--- config.mk ---
export PLATFORM = ihp-sg13g2
export DESIGN_NAME = int_ram_loader
export DESIGN_NICKNAME = d
export VERILOG_FILES = /design/src/rtl/int_ram_loader.sv
export SDC_FILE = /design/constraint.sdc
export NUM_CORES = 1
export LEC_CHECK = 0
export ABC_AREA = 1
export BUFFER_PORTS_ARGS = -buffer_cell sg13g2_buf_2
export CAP_MARGIN = 40
export CELL_PAD_IN_SITES_DETAIL_PLACEMENT = 0
export CELL_PAD_IN_SITES_GLOBAL_PLACEMENT = 1
export CORE_ASPECT_RATIO = 1.1
export CORE_MARGIN = 17
export CORE_UTILIZATION = 40
export CTS_BUF_LIST = sg13g2_buf_8 sg13g2_buf_16
export DETAILED_ROUTE_END_ITERATION = 16
export GPL_ROUTABILITY_DRIVEN = 0
export PLACE_DENSITY = 0.82
export SYNTH_ARGS = -nofsm -noshare
export SYNTH_HDL_FRONTEND = slang
export SYNTH_SLANG_ARGS = --single-unit
export TNS_END_PERCENT = 50
--- constraint.sdc ---
create_clock -name i_clk -period 1.6 [get_ports i_clk]
set_clock_uncertainty 0.1 [all_clocks]
set_input_delay 0.24 -clock i_clk [delete_from_list [all_inputs] [get_ports i_clk]]
set_output_delay 0.24 -clock i_clk [all_outputs]
set_load 0.1 [all_outputs]
--- src/rtl/int_ram_loader.sv ---
// Byte-stream command bridge that writes and reads back a 64x16 internal RAM.
// Frames are CMD, ADDR, CNT, then payload words (write) or streamed readback bytes (read).
module int_ram_loader #(
    parameter int AW = 6,
    parameter int RW = 16
) (
    input  logic          i_clk,
    input  logic          i_rst,
    input  logic [7:0]    i_rx_data,
    input  logic          i_rx_valid,
    output logic          o_rx_ready,
    output logic [7:0]    o_tx_data,
    output logic          o_tx_valid,
    input  logic          i_tx_ready,
    output logic [AW-1:0] o_ram_addr,
    output logic [RW-1:0] o_ram_data,
    output logic          o_ram_we,
    input  logic [RW-1:0] i_ram_data,
    output logic          o_busy
);

    localparam logic [7:0] CMD_WRITE = 8'h57;
    localparam logic [7:0] CMD_READ  = 8'h52;

    typedef enum logic [3:0] {
        S_IDLE,
        S_ADDR,
        S_CNT,
        S_WLO,
        S_WHI,
        S_RREQ,
        S_RWAIT,
        S_TLO,
        S_THI
    } state_t;

    state_t state, state_next;

    logic          is_write_q;
    logic [AW-1:0] addr_q;
    logic [7:0]    count_q;
    logic [7:0]    lo_q;
    logic [RW-1:0] hold_q;
    logic [AW-1:0] ram_addr_q;
    logic [RW-1:0] ram_data_q;
    logic          ram_we_q;

    logic rx_state;
    logic tx_state;
    logic rx_fire;
    logic tx_fire;
    logic last_word;

    // Handshakes are gated by reset so nothing is accepted or offered in the reset cycle.
    always_comb begin
        rx_state   = (state == S_IDLE) || (state == S_ADDR) || (state == S_CNT) ||
                     (state == S_WLO)  || (state == S_WHI);
        tx_state   = (state == S_TLO) || (state == S_THI);
        o_rx_ready = rx_state & ~i_rst;
        o_tx_valid = tx_state & ~i_rst;
        rx_fire    = i_rx_valid & o_rx_ready;
        tx_fire    = o_tx_valid & i_tx_ready;
        last_word  = (count_q == 8'd1);
        o_busy     = (state != S_IDLE);
        o_ram_addr = ram_addr_q;
        o_ram_data = ram_data_q;
        o_ram_we   = ram_we_q & ~i_rst;
    end

    always_comb begin
        o_tx_data = 8'h00;
        if (state == S_TLO) begin
            o_tx_data = hold_q[7:0];
        end else if (state == S_THI) begin
            o_tx_data = hold_q[15:8];
        end
    end

    // NOTE: every combinational output gets a default before the case so no path leaves it unassigned (no latch).
    always_comb begin
        state_next = state;
        case (state)
            S_IDLE: begin
                if (rx_fire && (i_rx_data == CMD_WRITE || i_rx_data == CMD_READ)) begin
                    state_next = S_ADDR;
                end
            end
            S_ADDR: begin
                if (rx_fire) begin
                    state_next = S_CNT;
                end
            end
            S_CNT: begin
                if (rx_fire) begin
                    if (i_rx_data == 8'd0) begin
                        state_next = S_IDLE;
                    end else if (is_write_q) begin
                        state_next = S_WLO;
                    end else begin
                        state_next = S_RREQ;
                    end
                end
            end
            S_WLO: begin
                if (rx_fire) begin
                    state_next = S_WHI;
                end
            end
            S_WHI: begin
                if (rx_fire) begin
                    state_next = last_word ? S_IDLE : S_WLO;
                end
            end
            S_RREQ:  state_next = S_RWAIT;
            S_RWAIT: state_next = S_TLO;
            S_TLO: begin
                if (tx_fire) begin
                    state_next = S_THI;
                end
            end
            S_THI: begin
                if (tx_fire) begin
                    state_next = last_word ? S_IDLE : S_RREQ;
                end
            end
            default: state_next = S_IDLE;
        endcase
    end

    // NOTE: sequential state uses non-blocking assignments so all registers update together at the edge.
    always_ff @(posedge i_clk) begin
        if (i_rst) begin
            state <= S_IDLE;
        end else begin
            state <= state_next;
        end
    end

    always_ff @(posedge i_clk) begin
        if (i_rst) begin
            is_write_q <= 1'b0;
            addr_q     <= '0;
            count_q    <= 8'd0;
            lo_q       <= 8'd0;
            hold_q     <= '0;
            ram_addr_q <= '0;
            ram_data_q <= '0;
            ram_we_q   <= 1'b0;
        end else begin
            ram_we_q <= 1'b0;
            case (state)
                S_IDLE: begin
                    if (rx_fire) begin
                        is_write_q <= (i_rx_data == CMD_WRITE);
                    end
                end
                S_ADDR: begin
                    if (rx_fire) begin
                        addr_q <= i_rx_data[AW-1:0];
                    end
                end
                S_CNT: begin
                    if (rx_fire) begin
                        count_q    <= i_rx_data;
                        ram_addr_q <= addr_q;
                    end
                end
                S_WLO: begin
                    if (rx_fire) begin
                        lo_q <= i_rx_data;
                    end
                end
                // The write is issued the cycle after the high byte so the next low byte can land meanwhile.
                S_WHI: begin
                    if (rx_fire) begin
                        ram_we_q   <= 1'b1;
                        ram_data_q <= {i_rx_data, lo_q};
                        ram_addr_q <= addr_q;
                        addr_q     <= addr_q + 1'b1;
                        count_q    <= count_q - 8'd1;
                    end
                end
                S_RWAIT: begin
                    hold_q <= i_ram_data;
                end
                S_THI: begin
                    if (tx_fire) begin
                        addr_q     <= addr_q + 1'b1;
                        ram_addr_q <= addr_q + 1'b1;
                        count_q    <= count_q - 8'd1;
                    end
                end
                default: begin
                end
            endcase
        end
    end

endmodule

[After elaboration in Yosys (flattened, before gate mapping)]
Index checks and enable logic that the tools add are counted.
Operators by class
  add/subtract/negate cells: 2
  multipliers: 0
  div/mod/pow operators: 0
  magnitude comparators: 0
  eq/ne operators: 19
  shift operators: 0
  muxes and demuxes: 25
  bitwise operators: 7
  reduce and logical (&&, ||, !) cells: 22
Operator list (count)
  $mux 8: 5
  $pmux 4 s9: 1
  $mux 4: 7
  $mux 6: 4
  $pmux 8 s3: 1
  $pmux 6 s3: 1
  $eq 4x3->1 const B: 4
  $eq 8x7->1 const B: 2
  $ne 2x2->1 const B: 6
  $pmux 6 s2: 1
  $mux 3: 3
  $eq 4x2->1 const B: 2
  $eq 8x1->1 const B: 1
  $logic_not 8->1: 1
  $reduce_and 4->1: 2
  $sub 8x1->8 const B: 1
  $reduce_and 7->1: 1
  $add 6x1->6 const B: 1
  $logic_or 1x1->1: 6
  $reduce_and 2->1: 3
  $reduce_bool 3->1: 2
  $and 1x1->1: 5
  $eq 4x1->1 const B: 1
  $eq 4x4->1 const B: 1
  10 further kinds: 13
Storage, ports and cells
  bits in registers: 66
  bits in latches: 0
  bits in writable memories: 0
  bits in read-only memories: 0
  bits of input ports: 28
  logic and storage cells: 84
  memories: 0

[Longest topological paths before layout]
Gate-level depths: netlist of run 1.
  depth after elaboration: 10
  depth in mapped cells: 11

[Least setup slack after synthesis of run 1]
Ideal clock, no wire load.
  path kind: register -> output
  start: reg state[0]
  end: out o_tx_data[0]
  data arrival time: 1.324 ns
  setup slack: -0.064 ns
  stages on the path, launching flop included: 5
  buffers on the path: 1
  cell sequence: dfrbpq_1 nor2_2 nand2_2 buf_1 o21ai_1
On the way
  cells in the longest elaborated chain, start to end: 3
  elaborated cells on any way between the ends: 4
  those cells by class: 2 x eq/ne; 2 x mux
Ends and longest elaborated chain
  start, declared: RTL line 37  | state_t state, state_next;
  start signal, assigned: RTL line 135  | state <= state_next;
  $eq 4x4->1: RTL line 74  | end else if (state == S_THI) begin
  $mux 8: RTL line 74
  $mux 8 *: RTL line 72  | if (state == S_TLO) begin
  end, declared: RTL line 12  | output logic [7:0] o_tx_data,
Mark *: on every way between the ends. The rest lies on a longest branch, timed or not.

[Worst setup path after layout of run 1]
  start: reg state[2]
  end: out o_tx_data[7]
Same word-level chain as after synthesis.

==> out/metrics.yaml, run 1 <==
status: "finished, violations left"
violations: "max-fanout violations"
utilization_pct: 55.5
synth_common_cells: "nand2_1 (69), dfrbpq_1 (66), o21ai_1 (59)"
cpMaxStageDelayCell: "dfrbpq_2"
fin_crit_ns: 1.52
placed_cell_area_sq_um: 7480
yosys_register_bits: 66
initial_core_util_pct: 41.4
ys.flop_type: "dfrbpq_1"
clockBufferDepth: 2
synthTopCellsByArea: "dfrbpq_1 (51%), o21ai_1 (8.4%), nand2_1 (7.8%)"
grt-ovfl-total: 0
grtUsageTotal_pct: 7.13
coreArea_sq_um: 15400
ys_types: 25
diodes: 0
cts_tree: "done"
power_density_nw_per_um2: 538
metal4WireLength_um: 163
yosysTopAreaCell: "dfrbpq_1"
grt_pass1_vias: 3317
worstPathCellList: "inv_2, nor2_2, nand2_2, inv_1, buf_4, nand2_1, o21ai_1, buf_8"
crit_path_max_fanout: 8
hold_end: "hold_q[7]"
dr.max_layer_used: "Metal4"
cp.required_ns: 1.26
clock-sinks: 66
synth.most_common_cell: "nand2_1"
r2r_end: "count_q[1]"
synthesis.area_sq_um: 6380
drt_iter0_markers: 172
clkSlewWorstSetupHoldPaths_ns: 0.03
drv_slew: 0
drive_gt1_share_pct: 15.7
fin_crit_sh_pct: 95.2
cts_made_buffers: 17
grt_pass1_wl_um: 20600
die_area_sq_um: 25700
htreeDepth: 4
die_x_um: 154
finalSetupViolCount: 0
critPathKind: "reg -> out"
vdd_ir_drop_max_mv: 31.4
syn_avg_cell_area_sq_um: 14.1
vias: 3223
startpoint: "state[2]"
rr_startpoint: "state[2]"
nWellTaps: 0
slowest_delay_ns: 0.20
crit_family: "buffers and inverters"
ys_seq_area_share_pct: 50.7
wl_per_cell_um: 20.2
dr_wl_metal3_um: 5670
worst_hold_slack_ns: 0.0126
wl_um: 12800
hold_start: "i_ram_data[7]"
final_design_area_no_fill_sq_um: 8560
io_pins: 62
min_path_type: "in -> reg"
p_leak_nw: 480
reg2reg_depth: 11
end_kind: "output port"
drc: 0
die_h_um: 166
synth_top_area_share_pct: 50.7
rows: 34
syn_to_final_growth_pct: 34.1
hold_viol: 0
startpoint_type: "flip-flop"
hold_depth: 3
syn_inst: 451
max_slew_margin_pct: 91.1
antenna_found_initial: 0
hpwl_um: 9910
vias_per_cell: 5.10
path_buf_inv: 4
worstPathArrival_ns: 1.18
worstSkewPairLatency_ns: 0.29
worstMarginPinSlew_ns: 0.223
drv_fanout: 1
cts-root-buf: "buf_8"
dr.pass1.iters: 4
nNetsFinal: 648
setup_tns_ns: 0
max_cap_violations: 0
grt_max_degree: 17
wl_metal2_um: 6940
port_buffers: 61
ant_nets: 0
reg2reg_slack_ns: 0.16
clock.fmax_mhz: 656
ys_warn_count: 1
[state kept, by name, indices dropped and copies added, names as in the netlist]
name	count
hold_q	16
o_ram_data	16
count_q	8
lo_q	8
addr_q	6
o_ram_addr	6
state	4
is_write_q	1
ram_we_q	1
[worst reg2reg max path: cells and delay by family (launching register included)]
| kind | cells | stage delay, ns |
|---|---|---|
| simple gates | 6 | 0.51 |
| flops | 1 | 0.20 |
| buf+inv | 3 | 0.37 |
| compound gates | 2 | 0.16 |
[cell families (layout without fill, tap and decap cells)]
kind of cell / Yosys count / after routing / synth area share (%)
xor+xnor: 8 / 8 / 1.82
compound gates: 100 / 100 / 14.3
flops: 66 / 66 / 50.7
simple gates: 199 / 199 / 25.2
buf+inv: 77 / 193 / 7.85
other cells: 1 / 66 / 0.114
[area by class of cell]
| class | instances | area (sq um) |
|---|---|---|
| timing repair buffer | 104 | 1040 |
| tie | 66 | 479 |
| clock inverter | 14 | 76.2 |
| clock buffer | 17 | 749 |
| sequential | 66 | 3240 |
| multi-input combinational | 307 | 2650 |
| inverter | 58 | 325 |
| fill | 875 | 6870 |
[what timing repair did]
action	in CTS	in global routing
resized for setup	12	10
hold buffers	3	1
pin swaps	1	2
endpoints found under the hold margin	3	1
setup buffers	2	5
setup endpoints to repair	8	10
[routing by layer]
layer / global-route usage (%) / vias up
Metal4: 0 / 0
Metal1: - / 1792
Metal5: 0 / -
Metal2: 18.3 / 1381
Metal3: 11.0 / 50
[per-stage QoR]
stage               std cells  setup WS (ns)  power [mW]
floorplan                 516       -0.00340        2.41
global placement          590          0.203        2.47
detailed placement        590          0.182        2.47
CTS                       626        0.00714        4.64
global route              632        -0.0155        4.75
finish                    632         0.0765        4.60
[report_power, final]
part	switching, mW	internal (mW)
sequential	0.00829	2.26
clock	0.625	1.52
combinational	0.129	0.0646
[layout by cell type, fill, tap and decap left out, types with 3 or more instances in the layout]
cell / n
dlygate4sd3_1: 4
nand3_1: 36
buf_1: 36
inv_1: 69
buf_2: 53
buf_16: 16
o21ai_1: 59
nor3_1: 9
nor2b_1: 16
xnor2_1: 6
buf_8: 9
nand4_1: 3
nand2_2: 9
nor2_1: 50
nand2_1: 67
tiehi: 66
a21oi_1: 40
nor2_2: 3
dfrbpq_1: 64
buf_4: 3
nand2b_1: 4
[worst max path at each step]
| stage | endpoint | depth (start not counted) |
|---|---|---|
| final | o_tx_data[7] | 8 |
| after CTS | o_tx_data[7] | 8 |
| after floorplan | o_tx_data[0] | 4 |
| after detailed placement | count_q[1] | 11 |
| after global placement | o_tx_data[7] | 8 |
| after global routing | o_tx_data[3] | 5 |
No activity file was read; power rests on OpenSTA's default activity.
==> inputs of run 2 (changes only) <==
Clock period 1.6 ns to 1.5 ns, I/O delays scaled along.
==> out/metrics.yaml, run 2 (synthesis results as in run 1) <==
violations: "max-fanout violations"
vdd_ir_drop_max_mv: 10.6  # -66%
cts_tree: "done"
placed_cell_area_sq_um: 7510  # +0.41%
cpMaxStageDelayCell: "dfrbpq_2"
grtUsageTotal_pct: 7.07  # -0.054 points
max_cap_violations: 0  # unchanged
htreeDepth: 4  # unchanged
die_area_sq_um: 25700  # unchanged
slowest_delay_ns: 0.20  # about the same
min_path_type: "in -> reg"
startpoint_type: "flip-flop"
critPathKind: "reg -> out"
nNetsFinal: 650  # +0.31%
path_buf_inv: 2  # -2
finalSetupViolCount: 0  # unchanged
wl_per_cell_um: 20.2  # +0.11%
cts-root-buf: "buf_8"
clock-sinks: 66  # unchanged
clockBufferDepth: 2  # unchanged
rows: 34  # unchanged
end_kind: "output port"
setup_tns_ns: 0  # unchanged
dr.pass1.iters: 4  # unchanged
grt-ovfl-total: 0  # unchanged
grt_pass1_wl_um: 20800  # +0.63%
fin_crit_sh_pct: 96.5
die_h_um: 166  # unchanged
port_buffers: 61  # unchanged
initial_core_util_pct: 41.4  # unchanged
drive_gt1_share_pct: 18.0  # +2.3 points
io_pins: 62  # unchanged
worstSkewPairLatency_ns: 0.29  # about the same
max_slew_margin_pct: 91.1  # about the same
diodes: 0  # unchanged
drv_fanout: 1  # unchanged
vias_per_cell: 5.16  # +1.2%
crit_path_max_fanout: 8  # unchanged
worstPathArrival_ns: 1.12  # -0.06 ns
syn_to_final_growth_pct: 36.1
cp.required_ns: 1.17  # -0.09 ns
die_x_um: 154  # unchanged
crit_family: "buffers and inverters"
coreArea_sq_um: 15400  # unchanged
cts_made_buffers: 17  # unchanged
fin_crit_ns: 1.45
drc: 0  # unchanged
status: "finished, violations left"
power_density_nw_per_um2: 566  # +5.2%
most-common-layout-cells: "inv_1 (66), tiehi (66), dfrbpq_1 (62)"
p_leak_nw: 472  # -1.5%
final_design_area_no_fill_sq_um: 8680  # +1.5%
hpwl_um: 9920  # +0.16%
antenna_found_initial: 0  # unchanged
worstMarginPinSlew_ns: 0.222  # -0.000739 ns
fill_cells: 883  # +0.91%
ant_nets: 0  # unchanged
drv_slew: 0  # unchanged
wl_um: 12800  # +0.43%
seqCellArea_sq_um: 3240  # +0.11%
clkSlewWorstSetupHoldPaths_ns: 0.03  # about the same
vias: 3273  # +1.6%
grt_pass1_vias: 3365  # +1.4%
rsz0062_at_grt: "yes"
hold_viol: 0  # unchanged
multi_input_area_sq_um: 2680  # +1.0%
drt_iter0_markers: 128  # -26%
grt_max_degree: 17  # unchanged
reg2reg_slack_ns: 0.14  # -0.02 ns
nWellTaps: 0  # unchanged
clock.fmax_mhz: 691
worstPathCellList: "nor2_2, nand2_2, buf_4, o21ai_1, buf_8"
==> run 2: path summary, 6_finish.rpt <==
| path | startpoint | cells after the start | to |
|---|---|---|---|
| worst min register to register | o_ram_data[2] | 2 | o_ram_data[2] |
| worst min-delay path | i_ram_data[5] | 3 | hold_q[5] |
| worst max register to register | state[2] | 8 | o_ram_data[8] |
| worst max-delay path | state[0] | 5 | o_tx_data[0] |
==> run 2: final cells by class <==
cell class	instances	area share, %
Inverter	58	3.85
Timing Repair Buffer	106	13.0
Tie cell	66	5.52
Clock inverter	14	0.878
Sequential cell	66	37.3
Multi-Input combinational cell	307	30.8
Clock buffer	17	8.63
==> run 2: where the power goes <==
group | switching, mW | internal [mW] | total, mW
registers | 0.00910 | 2.41 | 2.42
logic | 0.140 | 0.0778 | 0.218
clock network | 0.658 | 1.62 | 2.28
==> run 2: worst min-delay path: cells and delay by family <==
kind                   cells  cell delay, ns
buffers and inverters      2            0.09
AO/OA/AOI/OAI              1            0.05
==> run 2: layer usage <==
metal,wire length (um),up-vias,track usage (%)
Metal1,-,1810,-
Metal2,6910,1415,18.0
Metal3,5610,46,11.1
Metal4,296,2,0
Metal5,7,-,0
==> run 2: timing repair <==
| item | 4_1_cts | 5_1_grt |
|---|---|---|
| setup buffers | 1 | 2 |
| pin swaps | 2 | 4 |
| hold buffers | 7 | 0 |
| endpoints found under the setup margin | 10 | 17 |
| endpoints found under the hold margin | 7 | 0 |
| gates resized for setup | 25 | 16 |
==> run 2: per-stage QoR <==
stage | instances | setup WS (ns) | hold WS (ns) | util (%) | power, mW
floorplan | 516 | -0.0884 | 0.171 | - | 2.57
global placement | 593 | 0.125 | 0.182 | 48.7 | 2.63
detailed placement | 593 | 0.111 | 0.185 | 48.7 | 2.64
CTS | 632 | 0.00825 | 0.0000226 | 55.9 | 4.95
global route | 634 | -0.0239 | 0.00499 | 56.3 | 5.06
finish | 634 | 0.0525 | 0.00837 | 56.3 | 4.91
==> inputs of run 3 (changes only) <==
Settings changed: GPL_TIMING_DRIVEN set to 0, SLEW_MARGIN set to 10.
==> out/metrics.yaml, run 3 (synthesis results as in run 1) <==
clkSlewWorstSetupHoldPaths_ns: 0.03  # about the same
startpoint_type: "flip-flop"
vias: 3365  # +2.8%
fin_crit_ns: 1.50  # +0.0508 ns
io_pins: 62  # unchanged
vias_per_cell: 5.18  # +0.28%
rows: 34  # unchanged
htreeDepth: 4  # unchanged
syn_to_final_growth_pct: 39.8
nWellTaps: 0  # unchanged
final_cells: 650  # +2.5%
drv_slew: 0  # unchanged
die_x_um: 154  # unchanged
power_density_nw_per_um2: 554  # -2.1%
grtUsageTotal_pct: 7.64  # +0.56 points
p_leak_nw: 462  # -2.2%
drt_iter0_markers: 141  # +10%
layout_commonest_cell: "tiehi"
seqCellArea_sq_um: 3240  # unchanged
max_cap_violations: 0  # unchanged
fin_crit_sh_pct: 99.9  # +3.4 points
wl_per_cell_um: 21.7  # +7.4%
cp.required_ns: 1.17  # about the same
clockBufferDepth: 2  # unchanged
drv_fanout: 1  # unchanged
nNetsFinal: 666  # +2.5%
worstSkewPairLatency_ns: 0.29  # about the same
dr.pass1.iters: 4  # unchanged
hold_viol: 0  # unchanged
status: "finished, violations left"
die_h_um: 166  # unchanged
initial_core_util_pct: 41.4  # unchanged
rsz0062_at_grt: "yes"
port_buffers: 60  # -1.6%
worstPathArrival_ns: 1.17  # +0.05 ns
clock-sinks: 66  # unchanged
max_slew_margin_pct: 89.9  # -1.2 points
worst_hold_slack_ns: 0.0394  # +0.0310 ns
grt-ovfl-total: 0  # unchanged
critPathKind: "reg -> out"
finalSetupViolCount: 0  # unchanged
ant_nets: 0  # unchanged
violations: "max-fanout violations"
vdd_ir_drop_max_mv: 9.63  # -9.5%
grt_max_degree: 17  # unchanged
hpwl_um: 10800  # +9.2%
drc: 0  # unchanged
dpl.cell_count: 597  # +0.67%
crit_path_max_fanout: 8  # unchanged
wl_um: 14100  # +10%
min_path_type: "in -> reg"
diodes: 0  # unchanged
worstMarginPinSlew_ns: 0.252  # +0.0302 ns
drive_gt1_share_pct: 19.5  # +1.6 points
grt_pass1_vias: 3464  # +2.9%
antenna_found_initial: 0  # unchanged
coreArea_sq_um: 15400  # unchanged
cts_tree: "done"
fill_cells: 872  # -1.2%
most-common-layout-cells: "tiehi (66), inv_1 (64), nand2_1 (64)"
cts-root-buf: "buf_8"
reg2reg_slack_ns: 0.05  # -0.09 ns
die_area_sq_um: 25700  # unchanged
multi_input_area_sq_um: 2670  # -0.20%
p_total_mw: 4.94  # +0.60%
setup_tns_ns: 0  # unchanged
end_kind: "output port"
grt_pass1_wl_um: 22300  # +7.2%
clock.fmax_mhz: 667  # -3.4%
cts_made_buffers: 17  # unchanged
## run 3: cell types whose count changed in the layout (fill, tap and decap cells not counted), sizes merged
| cell | before | now |
|---|---|---|
| buf | 116 | 130 |
| dlygate4sd3 | 7 | 9 |
## run 3: cell type report
cell class / count / area share [%]
plain buffers: 19 / 2.16
clock buffers: 17 / 8.40
tie cells: 66 / 5.37
multi-input cells: 307 / 30.0
flip-flops and latches: 66 / 36.3
repair buffers: 103 / 13.2
clock inverters: 14 / 0.854
inverters: 58 / 3.74
## run 3: layer usage
layer   up-vias  global-route usage [%]  wire length [um]  part of all wire, %
Metal1     1828                       -                 -                    -
Metal3       55                    11.8              6130                   43
Metal2     1482                    19.4              7640                   54
Metal4        0                   0.122               341                  2.4
Metal5        -                       0                 0                    0
## run 3: power breakdown
part	internal, mW	switching, mW
clock	1.62	0.673
combinational	0.0848	0.147
sequential	2.41	0.00904
total	4.11	0.829
## run 3: critical path: stages (launching register included)
cell,delay [ns]
dfrbpq_2,0.21
nor2_2,0.10
nand2_2,0.09
buf_8,0.10
buf_16,0.07
o21ai_1,0.15
buf_8,0.16
## run 3: metrics by stage
stage	area, sq um	util [%]	setup WS (ns)
after detailed placement	7570	49.1	-0.302
after floorplan	6870	-	-0.0884
final	8920	57.8	0.00175
after CTS	8740	56.7	-0.000348
after global routing	8920	57.8	-0.0688
after global placement	7420	48.1	0.0847
## run 3: worst paths after layout
check / start / endpoint / depth (start not counted)
worst min register to register: o_ram_data[1] / o_ram_data[1] / 2
worst min-delay path: i_rx_valid / ram_we_q / 3
worst max register to register: state[0] / addr_q[5] / 13
worst max-delay path: state[0] / o_tx_data[0] / 6
## run 3: repair_timing
| action | in CTS | in global routing |
|---|---|---|
| hold buffers | 9 | 0 |
| pin swaps | 6 | 9 |
| gates resized for setup | 27 | 26 |
| hold endpoints to repair | 10 | 0 |
| setup buffers | 4 | 9 |
| gates cloned | 0 | 0 |
| setup endpoints to repair | 24 | 57 |
